### config.mk
export PLATFORM = ihp-sg13g2
export DESIGN_NAME = multicycle_sequencer
export DESIGN_NICKNAME = d
export VERILOG_FILES = /design/src/rtl/multicycle_sequencer.sv
export SDC_FILE = /design/constraint.sdc
export NUM_CORES = 1
export LEC_CHECK = 0
export BUFFER_PORTS_ARGS = -buffer_cell sg13g2_buf_4
export CORE_MARGIN = 24
export CORE_UTILIZATION = 25
export DETAILED_ROUTE_END_ITERATION = 16
export HOLD_SLACK_MARGIN = 0.03
export MAX_ROUTING_LAYER = Metal4
export PLACE_DENSITY = 0.5
export SETUP_SLACK_MARGIN = 0.2
export SYNTH_ARGS = -nofsm -noshare
export SYNTH_HDL_FRONTEND = slang
export SYNTH_SLANG_ARGS = --single-unit
### constraint.sdc
create_clock -name Clk -period 1.1 [get_ports Clk]
set_clock_uncertainty 0.15 [all_clocks]
set_input_delay 0.22 -clock Clk [delete_from_list [all_inputs] [get_ports Clk]]
set_output_delay 0.22 -clock Clk [all_outputs]
set_load 0.05 [all_outputs]
### src/rtl/multicycle_sequencer.sv
// Multi-cycle FETCH/DECODE/EXEC/MEM/WB control FSM for the 2-bit-opcode datapath.
// Drives datapath strobes, runs the memory req/ack handshake with timeout, counts retirements.
module multicycle_sequencer #(
  parameter int MEM_TIMEOUT = 15,
  parameter int CNT_W       = 16
) (
  input  logic             Clk,
  input  logic             Clear_n,
  input  logic             Start,
  input  logic [1:0]       Opcode,
  input  logic             Zero,
  input  logic             MemAck,
  input  logic             Stall,
  output logic             MemReq,
  output logic             MemRead,
  output logic             MemWrite,
  output logic             IRWrite,
  output logic             PCWrite,
  output logic             PCSrc,
  output logic             RegDst,
  output logic             RegWrite,
  output logic             ALUSrc,
  output logic             ALUOp,
  output logic             MemtoReg,
  output logic             Busy,
  output logic             Fault,
  output logic [CNT_W-1:0] InstrCount
);

  typedef enum logic [2:0] {
    S_IDLE   = 3'd0,
    S_FETCH  = 3'd1,
    S_DECODE = 3'd2,
    S_EXEC   = 3'd3,
    S_MEM    = 3'd4,
    S_WB     = 3'd5,
    S_FAULT  = 3'd6
  } state_t;

  localparam logic [1:0] OP_R  = 2'b00;
  localparam logic [1:0] OP_LD = 2'b01;
  localparam logic [1:0] OP_ST = 2'b10;
  localparam logic [1:0] OP_BR = 2'b11;

  state_t           state_q, state_d;
  logic [1:0]       op_q, op_d;
  logic [7:0]       timer_q, timer_d;
  logic [CNT_W-1:0] cnt_q, cnt_d;
  logic             retire;
  logic             timeout;

  assign timeout = (timer_q == 8'(MEM_TIMEOUT));

  always_comb begin
    state_d  = state_q;
    op_d     = op_q;
    retire   = 1'b0;
    MemReq   = 1'b0;
    MemRead  = 1'b0;
    MemWrite = 1'b0;
    IRWrite  = 1'b0;
    PCWrite  = 1'b0;
    PCSrc    = 1'b0;
    RegDst   = 1'b0;
    RegWrite = 1'b0;
    ALUSrc   = 1'b0;
    ALUOp    = 1'b0;
    MemtoReg = 1'b0;
    Fault    = 1'b0;
    unique case (state_q)
      S_IDLE: begin
        if (Start) state_d = S_FETCH;
      end
      S_FETCH: begin
        MemReq  = 1'b1;
        MemRead = 1'b1;
        if (MemAck) begin
          IRWrite = 1'b1;
          PCWrite = 1'b1;
          state_d = S_DECODE;
        end else if (timeout) begin
          state_d = S_FAULT;
        end
      end
      S_DECODE: begin
        if (!Stall) begin
          op_d    = Opcode;
          state_d = S_EXEC;
        end
      end
      S_EXEC: begin
        if (!Stall) begin
          unique case (op_q)
            OP_R: begin
              ALUOp   = 1'b1;
              state_d = S_WB;
            end
            OP_LD, OP_ST: begin
              ALUSrc  = 1'b1;
              ALUOp   = 1'b1;
              state_d = S_MEM;
            end
            OP_BR: begin
              PCWrite = Zero;
              PCSrc   = Zero;
              retire  = 1'b1;
            end
            default: state_d = S_IDLE;
          endcase
        end
      end
      S_MEM: begin
        MemReq   = 1'b1;
        MemRead  = (op_q == OP_LD);
        MemWrite = (op_q == OP_ST);
        if (MemAck) begin
          if (op_q == OP_LD) state_d = S_WB;
          else               retire  = 1'b1;
        end else if (timeout) begin
          state_d = S_FAULT;
        end
      end
      S_WB: begin
        if (!Stall) begin
          RegWrite = 1'b1;
          RegDst   = (op_q == OP_R);
          MemtoReg = (op_q == OP_LD);
          retire   = 1'b1;
        end
      end
      S_FAULT: begin
        Fault = 1'b1;
      end
      default: state_d = S_IDLE;
    endcase
    // Every instruction end chains straight into the next fetch while Start is held
    if (retire) state_d = Start ? S_FETCH : S_IDLE;
  end

  assign Busy       = (state_q != S_IDLE) && (state_q != S_FAULT);
  assign InstrCount = cnt_q;
  assign timer_d    = (MemReq && !MemAck) ? timer_q + 8'd1 : 8'd0;
  assign cnt_d      = cnt_q + {{(CNT_W-1){1'b0}}, retire};

  always_ff @(posedge Clk or negedge Clear_n) begin
    if (!Clear_n) begin
      state_q <= S_IDLE;
      op_q    <= 2'b00;
      timer_q <= 8'd0;
      cnt_q   <= '0;
    end else begin
      state_q <= state_d;
      op_q    <= op_d;
      timer_q <= timer_d;
      cnt_q   <= cnt_d;
    end
  end

endmodule
== Yosys cells after proc, flatten, opt, wreduce, memory -nomap -nowiden ==
Index checks and enable logic that the tools add are counted.

* Bits in latches: 0
* ROM bits: 0
* Output and inout port bits: 29
* RAM bits: 0
* Logic and storage cells: 75
* Bits in registers: 29
* Memories kept: 0

* Order comparisons: 0
* Shifts and indexed selects: 0
* Multiplexer cells: 39
* Equality and inequality tests: 17
* Bitwise logic cells: 1
* Add/sub/neg operators: 2
* Reductions and logical operators: 12
* Multiply operators: 0
* Divide/modulo/power cells: 0

{| class="wikitable"
|+ Operator list
! operator !! count
|-
| 2-to-1 mux 1 bit || 25
|-
| 2-to-1 mux 3 bit || 8
|-
| case mux 3 bit (6 select lines) || 1
|-
| adder 16 x 1 -> 16 bit || 1
|-
| != test 3 bit, second input constant || 4
|-
| equality test 3 bit, second input constant || 3
|-
| adder 8 x 1 -> 8 bit, second input constant || 1
|-
| equality test 8 x 4 -> 1 bit, second input constant || 1
|-
| 2-to-1 mux 8 bit || 1
|-
| equality test 3 x 2 -> 1 bit, second input constant || 2
|-
| case mux 3 bit (2 select lines) || 1
|-
| AND reduction 6 bit || 1
|-
| OR reduction 2 bit || 3
|-
| equality test 2 bit, second input constant || 2
|-
| != test 4 x 3 -> 1 bit, second input constant || 1
|-
| != test 4 bit, second input constant || 1
|-
| case mux 1 bit (2 select lines) || 2
|-
| equality test 3 x 1 -> 1 bit, second input constant || 1
|-
| logical NOT 3 bit || 1
|-
| case mux 1 bit (3 select lines) || 1
|-
| nonzero test 3 bit || 1
|-
| OR reduction 3 bit || 1
|-
| equality test 2 x 1 -> 1 bit, second input constant || 1
|-
| logical AND 1 bit || 2
|-
| other kinds (5) || 5
|}

== Depth between registers and ports, before layout ==
Gate-level depths: netlist (run 1).

* Depth in word-level cells: 6
* Gate-level depth with buffers: 7

== Worst setup path after synthesis (run 1) ==
OpenSTA, ideal clock, no wires.

* Kind: reg2out
* Start: register state_q[0]
* End: output port PCWrite
* Setup slack: -0.596 ns
* Buffers on the path: 1
* Required time: 0.730 ns
* Stages on the path, launching flop included: 5
* Arrival time: 1.326 ns
* Cell sequence: dfrbpq_1 buf_1 inv_1 nor3_1 or2_1

* Longest elaborated chain between the ends: 2
* Elaborated cells on any way between the ends: 3
* Classes of those cells: 2 x eq/ne; 1 x mux

{| class="wikitable"
|+ RTL lines
! what !! line !! text
|-
| start: declaration || 45 || <nowiki>state_t state_q, state_d;</nowiki>
|-
| start signal: assignment || 152 || <nowiki>state_q <= state_d;</nowiki>
|-
| equality test 3 x 2 -> 1 bit or equality test 3 x 1 -> 1 bit (tied branches) || 70 || <nowiki>unique case (state_q)</nowiki>
|-
| case mux 1 bit (2 select lines) (*) || 70 ||
|-
| end: declaration || 18 || <nowiki>output logic PCWrite,</nowiki>
|}

Mark *: on every way between the ends. The rest lies on a longest branch, timed or not.

== Final worst setup path (run 1) ==
* Start: register state_q[1]
* End: output port PCWrite

Same word-level chain as after synthesis.

==> impl_metrics.csv, run 1 <==
group,metric,value,unit
placement,dp.cells,247,
run,drv_cap,0,
synth,syn_nets,167,
timing,finalMaxSlewViolations,0,
timing,min_period,1420,ps
setup_path,cp_slowest_cell,"dfrbpq_2",
routing,drtAntennaViolNets,0,
routing,wl_metal4,68,um
routing,metal3_length,2650,um
timing,tightestPinTransition,218,ps
setup_path,required,730,ps
floorplan,start_util,25.8,%
pwr,vdd_ir_drop_max,15.8,mV
routing,routedWlPerCell,22.7,um
timing,finalHoldViolations,0,
setup_path,reg2reg_slack,-290,ps
routing,drc_errors,0,
routing,vias_per_cell,5.12,
floorplan,core.rowCount,27,
timing,setup_viol,33,
floorplan,die_h,153,um
cells_and_area,layoutNonFillerInstCount,307,
cells_and_area,area.growth.synth_to_final,89.0,%
placement,dp_hpwl,4690,um
setup_path,cp.arrival,1050,ps
pwr,seqPwrFrac,36.7,%
routing,dr.pass1.iters,4,
status,violations,"negative setup slack",
clock_network,cts_buffers,9,
clock_network,cts_tree,"done",
setup_path,start_kind,"register",
status,status,"complete, but fails checks",
pwr,leakagePower,400,nW
setup_path,cp-end-kind,"primary output",
min_path,worstHoldPathType,"primary input to asynchronous set/reset pin",
timing,fmax,705,MHz
setup_path,startpoint,"state_q[1]",
clock_network,htree_levels,3,
timing,maxSlewHeadroom,91.3,%
setup_path,critical_path.cell_chain,"buf_1 -> nand2b_1 -> nor3_2 -> buf_2 -> and2_2 -> or2_2 -> buf_8",
synth,ys_ff_latch,29,
clock_network,clock_sinks,29,
setup_path,cp_num_buf_inv,3,
floorplan,tap_cells,0,
setup_path,cpPeakStageDelay,190,ps
setup_path,endpoint,"PCWrite",
setup_path,critPathMaxFanout,3,
synth,synth-seq-area-share,51.3,%
clock_network,clk_pin_slew,40,ps
routing,num_vias,1572,
pwr,p_int,3.39,mW
floorplan,io_pins,37,
cells_and_area,diodes,0,
grt,antenna_found_initial,0,
floorplan,die_width,153,um
grt,grt.total_usage,5.76,%
placement,numPortBuffers,36,
pwr,switching_power,1.47,mW
cells_and_area,drive_above_1_share,48.5,%
cells_and_area,fin_nets,311,
routing,wl_metal2,4260,um
routing,first_iter_violations,114,
timing,period_share,129,%
grt,grt_pass1_vias,1591,
pwr,switching_share,30.3,%
routing,wl,6980,um
timing,setup_ws,-318,ps
clock_network,cts-root-buf,"buf_4",
synth,yosys_warnings,1,
pwr,comb_power_share,50.8,%
setup_path,crit_family,"simple AND/OR/NAND/NOR gates",
timing,setup-tns-final,-7300,ps
clock_network,clk_latency,220,ps
grt,gr-total-overflow,0,
setup_path,rr_endpoint,"InstrCount[4]",
synth,yosys.cell_types.count,26,
synth,syn-cell-area,0.00277,mm^2
cells_and_area,most-common-layout-cells,"buf_1 (69), buf_8 (37), dfrbpq_2 (21)",
grt,grt_pass1_wl,10700,um
floorplan,core_area,0.0107,mm^2
setup_path,reg2regPathDepth,10,
synth,syn_inst,159,
pwr,finalPower,4.86,mW
grt,grt_max_degree,9,
timing,rsz0062_at_grt,"yes",
cells_and_area,fill_cells,629,
pwr,power_frac_clock,12.5,%
setup_path,criticalPathCategory,"register to primary output",
setup_path,worst-path-stages,7,
pwr,cellPowerDensity,929,mW/mm^2
synth,synth.avg_cell_area,17.4,um^2
timing,hold_slack,48.6,ps
setup_path,crit-reg2reg-launch,"state_q[1]",
cells_and_area,layout_commonest_cell,"buf_1",
clock_network,cts_buffer_depth,2,
timing,fanout_violations,0,
floorplan,dieArea,0.0235,mm^2
placement,place_congestion,0.610,
cells_and_area,final_util,48.7,%
[repair_timing]
action / in CTS / in global routing
hold buffers: 2 / 0
pin swaps: 13 / 14
setup endpoints to repair: 58 / 58
setup buffers: 26 / 17
endpoints found under the hold margin: 2 / 0
gates resized for setup: 86 / 37
[power by group through the flow]
stage | clock, mW | combinational [mW] | sequential [mW]
after detailed placement | 0 | 1.58 | 1.77
after global placement | 0 | 1.58 | 1.77
after CTS | 0.632 | 2.18 | 1.77
after global routing | 0.679 | 2.64 | 1.79
after floorplan | 0 | 0.953 | 1.94
final | 0.608 | 2.47 | 1.78
[sequential cells by signal (all words and copies together), names as in the netlist]
register    cells
timer_q         8
state_q         3
InstrCount     16
op_q            2
[logic make-up after synthesis]
group                  share of synthesized area, %
multiplexers                                   1.31
AO/OA/AOI/OAI                                  4.72
buffers and inverters                          5.05
XOR/XNOR                                       12.6
AND/OR/NAND/NOR                                25.0
flip-flops                                     51.3
[cell usage after synthesis (all sizes together)]
library cell | n | area share, %
dfrbpq | 29 | 51
xnor2 | 18 | 9.4
nor2 | 17 | 4.5
nand2 | 11 | 2.9
nand3 | 11 | 3.6
nand4 | 8 | 3.1
a21oi | 7 | 2.3
buf | 7 | 3.7
inv | 7 | 1.4
nor3 | 7 | 2.3
nor2b | 6 | 2.0
xor2 | 6 | 3.1
and2 | 5 | 1.6
nand2b | 4 | 1.5
nor4 | 4 | 1.6
o21ai | 3 | 0.98
a221oi | 2 | 1.0
and4 | 2 | 1.1
mux2 | 2 | 1.3
a22oi | 1 | 0.39
or2 | 1 | 0.33
or3 | 1 | 0.46
[routing by layer]
metal	track usage [%]	part of all wire, %	up-vias
Metal5	-	0	-
Metal4	0	0.97	0
Metal3	5.93	38	13
Metal2	11.3	61	698
Metal1	-	-	861
[layout make-up]
type	instances	area (um^2)	area share, %
clock buffer	12	152	2.91
clock inverter	3	16.3	0.312
inverter	7	43.5	0.833
multi-input combinational	116	1400	26.8
sequential	29	1460	27.9
timing repair buffer	140	2160	41.2
[worst min-delay path by stage]
stage / to / slack, ps / cells after the start
after global routing: op_q[0] / 40 / 1
after global placement: InstrCount[15] / 130 / 1
final: op_q[0] / 50 / 1
after detailed placement: InstrCount[15] / 130 / 1
after floorplan: timer_q[0] / 110 / 1
after CTS: state_q[0] / 30 / 3
[per-stage QoR]
stage / setup slack [ps] / cell area (um^2)
CTS: -313 / 4830
detailed placement: -299 / 3780
finish: -318 / 5230
global placement: -243 / 3780
floorplan: -245 / 2960
global route: -412 / 5230
No activity file was read; power rests on OpenSTA's default activity.
==> run 2: changes to the inputs <==
SETUP_SLACK_MARGIN = not set   (was 0.2)
==> impl_metrics.csv, run 2 (synthesis gave the netlist of run 1 again) <==
group,metric,value,unit
status,status,"complete, but fails checks",
status,violations,"negative setup slack",
pwr,leakagePower,419,nW
floorplan,start_util,25.8,%
grt,antenna_found_initial,0,
routing,num_vias,1417,
clock_network,cts_buffer_depth,2,
placement,postPlaceCellArea,0.00373,mm^2
timing,fmax,719,MHz
setup_path,required,730,ps
setup_path,critPathMaxFanout,3,
timing,setup_ws,-292,ps
grt,gr-total-overflow,0,
pwr,cellPowerDensity,1010,mW/mm^2
timing,rsz0062_at_grt,"yes",
grt,grt_max_degree,9,
cells_and_area,final_cell_area,0.00457,mm^2
cells_and_area,largest_reg_flops,16,
grt,grt.total_usage,5.31,%
cells_and_area,diodes,0,
clock_network,clk_latency,220,ps
clock_network,cts_tree,"done",
placement,numPortBuffers,36,
floorplan,die_width,153,um
clock_network,cts-root-buf,"buf_4",
floorplan,core_area,0.0107,mm^2
timing,fanout_violations,0,
pwr,vdd_ir_drop_max,8.89,mV
timing,maxSlewHeadroom,92.2,%
setup_path,reg2reg_slack,-180,ps
routing,drtAntennaViolNets,0,
setup_path,start_kind,"register",
setup_path,criticalPathCategory,"register to primary output",
floorplan,io_pins,37,
floorplan,core.rowCount,27,
setup_path,cp-end-kind,"primary output",
routing,dr.pass1.iters,4,
grt,grt_pass1_wl,9840,um
timing,hold_slack,48.1,ps
placement,pre_cts_slack,-241,ps
timing,finalMaxSlewViolations,0,
cells_and_area,most-common-layout-cells,"buf_1 (52), buf_4 (31), buf_8 (25)",
routing,first_iter_violations,49,
setup_path,critical_path.cell_chain,"nand2b_1 -> nor3_2 -> buf_2 -> and2_2 -> or2_2 -> buf_8",
min_path,worstHoldPathType,"primary input to register",
clock_network,clock_sinks,29,
setup_path,cp.arrival,1020,ps
cells_and_area,drive_above_1_share,45.1,%
run,drv_cap,0,
routing,vias_per_cell,4.95,
floorplan,die_h,153,um
floorplan,tap_cells,0,
clock_network,htree_levels,3,
cells_and_area,area.growth.synth_to_final,65.0,%
placement,place_congestion,0.610,
cells_and_area,layout_commonest_cell,"buf_1",
floorplan,dieArea,0.0235,mm^2
timing,setup-tns-final,-6420,ps
cells_and_area,fin_nets,289,
clock_network,cts_buffers,9,
clock_network,clk_pin_slew,40,ps
placement,dp_hpwl,4680,um
grt,grt_pass1_vias,1545,
setup_path,cp_slowest_cell,"dfrbpq_2",
timing,min_period,1390,ps
routing,drc_errors,0,
timing,setup_viol,39,
timing,tightestPinTransition,196,ps
routing,routedWlPerCell,22.0,um
timing,finalHoldViolations,0,
routing,wl,6300,um
timing,period_share,127,%
setup_path,cpPeakStageDelay,200,ps
[run 2: cell count changes in the layout (fill, tap and decap cells not counted), sizes merged]
cell / change
buf: -22
dlygate4sd3: +1
[run 2: where the power goes]
group          internal [mW]  switching, mW  total [mW]
combinational           1.13           1.07        2.21
sequential              1.70         0.0684        1.76
clock                  0.347          0.271       0.619
[run 2: worst paths after layout]
path                                 from             end  cells after the start
min in group asynchronous         Clear_n      timer_q[1]                      2
setup reg to reg               state_q[0]      timer_q[1]                     11
hold / removal                      Start      state_q[0]                      3
max in group asynchronous         Clear_n      timer_q[0]                      3
setup / recovery               state_q[0]         PCWrite                      6
hold reg to reg            InstrCount[15]  InstrCount[15]                      1
[run 2: cell type report]
cell class | instances | area, um^2
fillers | 680 | 6160
clock buffers | 13 | 160
inverters | 7 | 39.9
multi-input cells | 116 | 1390
flip-flops and latches | 29 | 1440
clock inverters | 3 | 16.3
repair buffers | 118 | 1520
[run 2: critical path: cells and delay by family, from the launching register on]
family,cells,cell delay (ps)
and+or+nand+nor,4,410
DFF,1,200
buffers and inverters,2,190
[run 2: metrics by stage]
stage,instances,power [mW],utilization [%]
4_1_cts,282,4.37,40.5
3_3_place_gp,246,3.32,34.7
5_1_grt,286,4.84,42.6
2_1_floorplan,159,2.82,-
6_report,286,4.59,42.6
3_5_place_dp,246,3.32,34.7
[run 2: timing repair]
item                                   in CTS  in global routing
pin swaps                                  11                  8
setup endpoints to repair                  40                 44
setup buffers                              20                  9
endpoints found under the hold margin       1                  2
gates resized for setup                    54                 25
hold buffers                                1                  2
[run 2: metal layers]
metal	share of wire (%)	GRT usage (%)	wire, um
Metal2	53	9.18	3340
Metal4	0.73	0.0772	46
Metal5	0	-	0
Metal3	46	6.35	2910
==> run 3: changes to the inputs <==
CAP_MARGIN = 20   (was not set)
PLACE_DENSITY = 0.49   (was 0.5)
clock period = 1.39 ns   (was 1.1 ns; I/O delays follow)
==> impl_metrics.csv, run 3 (synthesis gave the netlist of run 1 again) <==
group,metric,value,unit
timing,min_period,1410,ps
routing,dr.pass1.iters,4,
routing,drtAntennaViolNets,0,
setup_path,cp-end-kind,"primary output",
cells_and_area,largest_reg_flops,16,
cells_and_area,fin_nets,257,
pwr,vdd_ir_drop_max,13.8,mV
floorplan,core_area,0.0107,mm^2
clock_network,htree_levels,3,
floorplan,tap_cells,0,
cells_and_area,diodes,0,
grt,gr-total-overflow,0,
status,status,"complete, but fails checks",
routing,wl,5680,um
pwr,cellPowerDensity,828,mW/mm^2
setup_path,required,960,ps
grt,grt_pass1_vias,1419,
cells_and_area,final_util,37.5,%
setup_path,reg2regPathDepth,8,
setup_path,endpoint,"PCWrite",
routing,num_vias,1341,
clock_network,cts_tree,"done",
routing,drc_errors,0,
routing,vias_per_cell,5.28,
clock_network,cts-root-buf,"buf_4",
pwr,leakagePower,444,nW
setup_path,rr_endpoint,"InstrCount[10]",
placement,dp_hpwl,4390,um
floorplan,core.rowCount,27,
floorplan,io_pins,37,
floorplan,start_util,25.8,%
timing,setup_viol,1,
timing,period_share,101,%
floorplan,dieArea,0.0235,mm^2
timing,setup_ws,-16.0,ps
timing,finalMaxSlewViolations,0,
placement,numPortBuffers,36,
routing,routedWlPerCell,22.4,um
clock_network,cts_buffers,9,
floorplan,die_h,153,um
timing,tightestPinTransition,234,ps
setup_path,start_kind,"register",
cells_and_area,most-common-layout-cells,"buf_1 (37), buf_4 (35), dfrbpq_1 (22)",
timing,finalHoldViolations,0,
timing,maxSlewHeadroom,90.7,%
timing,fanout_violations,0,
cells_and_area,drive_above_1_share,35.0,%
cells_and_area,layout_commonest_cell,"buf_1",
clock_network,cts_hold_buffers,0,
grt,antenna_found_initial,0,
setup_path,cp.arrival,980,ps
clock_network,clk_pin_slew,40,ps
setup_path,crit-reg2reg-launch,"state_q[1]",
timing,fmax,711,MHz
routing,first_iter_violations,80,
status,violations,"negative setup slack",
run,drv_cap,0,
grt,grt_pass1_wl,8870,um
setup_path,reg2reg_slack,70,ps
min_path,worstHoldPathType,"primary input to register",
timing,setup-tns-final,-16.0,ps
cells_and_area,area.growth.synth_to_final,45.4,%
setup_path,criticalPathCategory,"register to primary output",
clock_network,clock_sinks,29,
timing,rsz0062_at_grt,"yes",
placement,place_congestion,0.605,
grt,grt.total_usage,4.79,%
floorplan,die_width,153,um
grt,grt_max_degree,9,
setup_path,startpoint,"state_q[1]",
clock_network,cts_buffer_depth,2,
setup_path,critPathMaxFanout,3,
clock_network,clk_latency,220,ps
==> run 3: stage by stage <==
stage	instance area (um^2)	cells	power (mW)	worst slack, ps	hold WS [ps]
after floorplan	2820	159	2.18	-114	131
after global placement	3520	227	2.55	-16.2	124
after detailed placement	3520	227	2.55	-50.2	125
after CTS	3860	248	3.21	-27.2	81.0
after global routing	4020	254	3.52	-93.4	65.0
final	4020	254	3.33	-16.0	94.2
==> run 3: worst min path at each step <==
| stage | end | slack (ps) | cells past startpoint | from |
|---|---|---|---|---|
| 2_1_floorplan | timer_q[0] | 130 | 1 | timer_q[0] |
| 3_5_place_dp | InstrCount[15] | 130 | 1 | InstrCount[15] |
| 5_1_grt | op_q[1] | 70 | 2 | Opcode[1] |
| 6_report | op_q[0] | 90 | 2 | Opcode[0] |
| 4_1_cts | op_q[1] | 80 | 2 | Opcode[1] |
| 3_3_place_gp | InstrCount[15] | 120 | 1 | InstrCount[15] |
==> run 3: critical path, stage by stage, from the launching register on <==
cell and delay, ps:
dfrbpq_2 200, buf_8 80, nand2b_1 110, nor3_2 140, or2_1 130, buf_8 90
==> run 3: cell type report <==
class | instances | area, um^2
inverters | 7 | 38.1
repair buffers | 86 | 1080
clock buffers | 13 | 160
flip-flops and latches | 29 | 1430
multi-input cells | 116 | 1300
fillers | 700 | 6710
clock inverters | 3 | 16.3
==> run 3: routing by layer <==
layer,part of all wire (%),routed length [um],global-route usage (%)
Metal3,45,2570,5.75
Metal5,0,0,-
Metal4,1.2,70,0
Metal2,54,3040,8.31
==> run 3: timing repair <==
action,in CTS,in global routing
pin swaps,8,8
endpoints found under the setup margin,12,27
gates resized for setup,24,24
setup buffers,6,6
==> run 3: where the power goes <==
| group | switching, mW | total [mW] | internal [mW] |
|---|---|---|---|
| Combinational | 0.750 | 1.43 | 0.679 |
| Sequential | 0.0727 | 1.41 | 1.34 |
| Clock | 0.214 | 0.490 | 0.275 |
| Total | 1.04 | 3.33 | 2.29 |
